`config.mk`:
```
export PLATFORM = asap7
export DESIGN_NAME = value_weight_dot_accumulator
export DESIGN_NICKNAME = d
export VERILOG_FILES = /design/src/rtl/value_weight_dot_accumulator_pkg.sv /design/src/rtl/fixed_signed_adder_tree.sv /design/src/rtl/value_weight_dot_accumulator.sv
export SDC_FILE = /design/constraint.sdc
export NUM_CORES = 2
export LEC_CHECK = 0
export BUFFER_PORTS_ARGS = -buffer_cell BUFx2_ASAP7_75t_R
export CAP_MARGIN = 20
export CELL_PAD_IN_SITES_DETAIL_PLACEMENT = 1
export CELL_PAD_IN_SITES_GLOBAL_PLACEMENT = 2
export CORE_MARGIN = 0.5
export CORE_UTILIZATION = 37
export CORNER = WC
export DETAILED_ROUTE_END_ITERATION = 8
export GPL_TIMING_DRIVEN = 0
export PLACE_DENSITY_LB_ADDON = 0.1
export SETUP_SLACK_MARGIN = 30.0
export SYNTH_ARGS = -nofsm -noshare
export SYNTH_HDL_FRONTEND = slang
export SYNTH_SLANG_ARGS = --single-unit
```
`constraint.sdc`:
```
# times in ps, capacitances in fF
create_clock -name clk -period 2100 [get_ports clk]
set_clock_uncertainty 5 [all_clocks]
set_input_delay 315 -clock clk [delete_from_list [all_inputs] [get_ports clk]]
set_output_delay 315 -clock clk [all_outputs]
set_load 1 [all_outputs]
```
`src/rtl/value_weight_dot_accumulator_pkg.sv`:
```
// Width helpers and shared types for the value-projection dot-product accumulator.
package value_proj_pkg;

  localparam int CNT_W = 16;
  typedef logic [CNT_W-1:0] beat_cnt_t;

  function automatic int clog2(input int v);
    int r;
    r = 0;
    while ((1 << r) < v) r++;
    return r;
  endfunction

  function automatic int pw_f(input int din_w, input int w_w);
    return din_w + w_w;
  endfunction

  function automatic int sw_f(input int pw, input int lanes);
    return pw + clog2(lanes);
  endfunction

  function automatic int aw_f(input int sw, input int depth);
    return sw + clog2(depth);
  endfunction

endpackage

```
`src/rtl/fixed_signed_adder_tree.sv`:
```
// Combinational signed adder tree: N lanes of IN_W bits, result IN_W + clog2(N) bits.
module fixed_signed_adder_tree
  import value_proj_pkg::*;
#(
  parameter int N     = 4,
  parameter int IN_W  = 32,
  parameter int OUT_W = IN_W + clog2(N)
) (
  input  logic signed [IN_W-1:0]  in_data [N],
  output logic signed [OUT_W-1:0] sum
);

  // Heap-ordered nodes: leaves at N..2N-1, root at 1.
  logic signed [OUT_W-1:0] node [1:2*N-1];

  always_comb begin
    for (int i = 0; i < N; i++) node[N+i] = OUT_W'(in_data[i]);
    for (int i = N - 1; i >= 1; i--) node[i] = node[2*i] + node[2*i+1];
    sum = node[1];
  end

endmodule

```
`src/rtl/value_weight_dot_accumulator.sv`:
```
// Joins activation and weight beats, reduces lane products and accumulates IN_DEPTH beats.
// Define VALUE_ACC_SATURATE_EN to clamp the result instead of wrapping it.
module value_weight_dot_accumulator
  import value_proj_pkg::*;
#(
  parameter int DATA_IN_PRECISION_0  = 16,
  parameter int DATA_IN_PRECISION_1  = 3,
  parameter int WEIGHT_PRECISION_0   = 16,
  parameter int WEIGHT_PRECISION_1   = 3,
  parameter int PARALLELISM          = 4,
  parameter int IN_DEPTH             = 8,
  parameter int DATA_OUT_PRECISION_0 = 32
) (
  input  logic                                   clk,
  input  logic                                   rst,
  input  logic signed [DATA_IN_PRECISION_0-1:0]  data_in [PARALLELISM],
  input  logic                                   data_in_valid,
  output logic                                   data_in_ready,
  input  logic signed [WEIGHT_PRECISION_0-1:0]   weight [PARALLELISM],
  input  logic                                   weight_valid,
  output logic                                   weight_ready,
  output logic signed [DATA_OUT_PRECISION_0-1:0] data_out,
  output logic                                   data_out_valid,
  input  logic                                   data_out_ready
);

  localparam int PW       = pw_f(DATA_IN_PRECISION_0, WEIGHT_PRECISION_0);
  localparam int SW       = sw_f(PW, PARALLELISM);
  localparam int AW       = aw_f(SW, IN_DEPTH);
  localparam int OW       = DATA_OUT_PRECISION_0;
  localparam int XW       = (AW > OW) ? AW : OW;
  localparam int OUT_FRAC = DATA_IN_PRECISION_1 + WEIGHT_PRECISION_1;

  if (OUT_FRAC > PW) begin : g_bad_frac
    $error("fraction bits exceed product width");
  end
  if ((1 << clog2(PARALLELISM)) != PARALLELISM) begin : g_bad_lanes
    $error("PARALLELISM must be a power of two");
  end

  logic                 en, fire, a_valid, last;
  logic signed [PW-1:0] prod [PARALLELISM];
  logic signed [SW-1:0] tree_sum, sum_reg;
  logic signed [AW-1:0] acc;
  logic signed [XW-1:0] total;
  logic signed [OW-1:0] res;
  beat_cnt_t            cnt;

  assign en            = !data_out_valid || data_out_ready;
  assign data_in_ready = en && weight_valid;
  assign weight_ready  = en && data_in_valid;
  assign fire          = en && data_in_valid && weight_valid;

  for (genvar i = 0; i < PARALLELISM; i++) begin : g_lane
    assign prod[i] = PW'(data_in[i]) * PW'(weight[i]);
  end

  fixed_signed_adder_tree #(.N(PARALLELISM), .IN_W(PW), .OUT_W(SW)) u_tree (
    .in_data (prod),
    .sum     (tree_sum)
  );

  always_ff @(posedge clk) begin
    if (rst) begin
      a_valid <= 1'b0;
      sum_reg <= '0;
    end else if (en) begin
      sum_reg <= tree_sum;
      a_valid <= fire;
    end
  end

  assign last  = (cnt == beat_cnt_t'(IN_DEPTH - 1));
  assign total = XW'(acc) + XW'(sum_reg);

`ifdef VALUE_ACC_SATURATE_EN
  localparam logic signed [XW-1:0] SAT_MAX = {{(XW-OW+1){1'b0}}, {(OW-1){1'b1}}};
  localparam logic signed [XW-1:0] SAT_MIN = {{(XW-OW+1){1'b1}}, {(OW-1){1'b0}}};

  always_comb begin
    res = total[OW-1:0];
    if (total > SAT_MAX)      res = SAT_MAX[OW-1:0];
    else if (total < SAT_MIN) res = SAT_MIN[OW-1:0];
  end
`else
  assign res = total[OW-1:0];
`endif

  always_ff @(posedge clk) begin
    if (rst) begin
      cnt            <= '0;
      acc            <= '0;
      data_out       <= '0;
      data_out_valid <= 1'b0;
    end else begin
      if (data_out_valid && data_out_ready) data_out_valid <= 1'b0;
      if (en && a_valid) begin
        if (last) begin
          data_out       <= res;
          data_out_valid <= 1'b1;
          acc            <= '0;
          cnt            <= '0;
        end else begin
          acc <= acc + AW'(sum_reg);
          cnt <= cnt + 1'b1;
        end
      end
    end
  end

endmodule
```
==> metrics <==
status finished clean; Min-Delay Path Class register to register; worst slack, placed -273 ps; uppermost layer routed M5; M2 Wirelength between 7000 and 8000 µm; count of input and output buffers roughly 110; DR pass1 iterations 4; Seq/Total Area, Yosys under 10%; Setup crit end kind register; endpoints failing hold 0; R2R Setup Slk around 600 ps; Area after DPL 698 µm²; Worst EP required about 2200 ps; syn nets 7515; Die ar. ~0.0019 mm²; hold endpoint data_out[29]; Netlist Area Pre-Place between 600 and 700 µm²; DRT antenna net count 0; CTS Sinks 114; # IOs 168; Inserted Clock Buffers 17; Post-synth ARST share 0%; Mapped Cells about 6300; Setup WS post-layout 97.1 ps; Starting Density a little under two fifths; relative slew slack 11.2%; Critical R2R Capture acc[30]; GRT Total Usage 11.9%; crit-path max FO 10; R2R depth 36; die width between 40 and 50 µm; die height 43.8 µm; HPWL Detailed 16800 µm; DR WL M4 around 1200 µm; fraction of layout cells with a size suffix above 1 approximately two fifths; deepest clock path buffer count 2; Worst-Skew Late Latency ~90 ps; fmax 499 MHz; filler cell count between 10000 and 15000; MaxCap Viol Count 0; root buffer cell BUFx16f; number of global-route vias before repair between 40000 and 50000; wire per inst about 2.7 µm; Syn-to-layout area delta 6.53%; final setup fails 0; CTS H-tree lvls 4; Nets between 7000 and 8000; Crit. Startpoint weight[51]; Arr. time, crit path around 2100 ps; final WL about 19000 µm; CP Launch Type input pin; R2R Path Start acc[0]; CP Class input pin to register; M3 wire length approximately 9400 µm; CTS Hold Bufs 0; Crit path buffers/inverters 13; first-pass GRT wire length about 28000 µm; cell area after layout 722 µm²; final hold slack around 96 ps; Clk pin slew, worst setup/hold paths roughly 17 ps; Max stage delay cell, worst path FAx1; most used cell, CP FAx1; fin. max-slew vios 0; Syn Area/Cell 0.108 µm²; RSZ-0062 raised after global routing false; routed vias/inst 6.76; dominant synthesized flop cell DFFHQNx1; row count approximately 160; Inserted Diodes 0; Residual DRC 0; RePlAce Congestion around 0.61; hold depth 2; core box area approximately 0.0018 mm²; Vias 47200; synthesis-stage register bit count 114; CTS tree built; HP Start data_out[29]; Tmin final 2003 ps; Worst-Margin Slew roughly 280 ps; Crit path max-delay family adder cells; Yosys cell types 45; Overflow after GRT 0; drt first-iter violations about 1100; YS warnings 1; final period utilization around 95%; max incr delay on CP roughly 100 ps; largest net degree at the start of global routing 18
==> synthesized netlist by cell type (37+ instances only) <==
master,instances,area (µm²)
XOR2x2,226,36.2
NAND2x1,212,18.5
AND2x2,1006,88.0
XNOR2x2,353,56.6
AO21x1,90,7.87
MAJx2,133,17.5
OAI21x1,37,4.32
NOR2x1,182,15.9
AND3x1,116,10.1
INVx1,1852,81.0
OR2x2,75,6.56
DFFHQNx1,114,33.2
FAx1,1083,221
OA211x2,83,9.68
BUFx2,358,26.1
OA21x2,84,8.57
OR3x1,70,6.12
==> final cells by class <==
class	count	area (µm²)	share of cell area (%)
Multi-Input combinational cell	3968	537	74.4
Clock inverter	8	0.685	0.0949
Sequential cell	114	33.2	4.60
Clock buffer	24	9.08	1.26
Inverter	1852	81.0	11.2
Buffer	365	29.8	4.13
Timing Repair Buffer	256	19.7	2.73
Tap cell	396	11.5	1.60
==> worst min-delay path, stage by stage (launching register included) <==
cell and delay (ps):
DFFHQNx1 80, OR3x1 29, NAND2x1 11
==> placed cells by master (no fill, tap or decap), types with 70 or more instances in the layout <==
cell type / instances
FAx1: 1083
BUFx3: 111
AND3x1: 116
INVx1: 1851
DFFHQNx1: 114
OA21x2: 84
MAJx2: 133
NAND2x1: 211
BUFx2: 466
XNOR2x2: 353
NOR2x1: 182
AO21x1: 87
OA211x2: 83
XOR2x2: 226
AND2x2: 1005
OR3x1: 70
OR2x2: 75
==> worst max-delay path by stage <==
stage | to | slack (ps) | cells after the start
after floorplan | sum_reg[26] | 30 | 34
after global placement | sum_reg[26] | -263 | 34
after detailed placement | sum_reg[26] | -273 | 34
after CTS | sum_reg[26] | 27 | 37
after global routing | sum_reg[26] | 25 | 37
final | sum_reg[26] | 97 | 37
==> repair_timing <==
action | CTS | global route
pin swaps | 44 | 94
setup buffers | 71 | 67
setup endpoints to repair | 14 | 11
cloned | 0 | 3
gates resized for setup | 21 | 133
==> stage by stage <==
stage	util, %	instances	TNS (ps)
finish	39.6	6983	0
global route	39.6	6983	0
CTS	39.1	6913	0
detailed placement	38.3	6810	-3065
global placement	38.2	6804	-2921
floorplan	-	6299	0
==> routing by layer <==
metal  global-route usage, %  vias up
M5                     0.652        0
M6                         0        0
M2                      29.9    29100
M4                      2.07      134
M1                         -    16200
M3                      25.0     1782
M7                         0        -
==> cells by family after synthesis <==
group,after synthesis,synth area share (%)
buffers and inverters,2217,15.9
XOR/XNOR,592,14.0
AND/OR/NAND/NOR,1746,22.9
AO/OA/AOI/OAI,414,7.11
adder cells (fa/ha/maj),1216,35.2
flip-flops,114,4.90
Power is left out: the tool's default activity adds up to more than one toggle a clock period on the data nets, which glitch-free logic cannot reach.
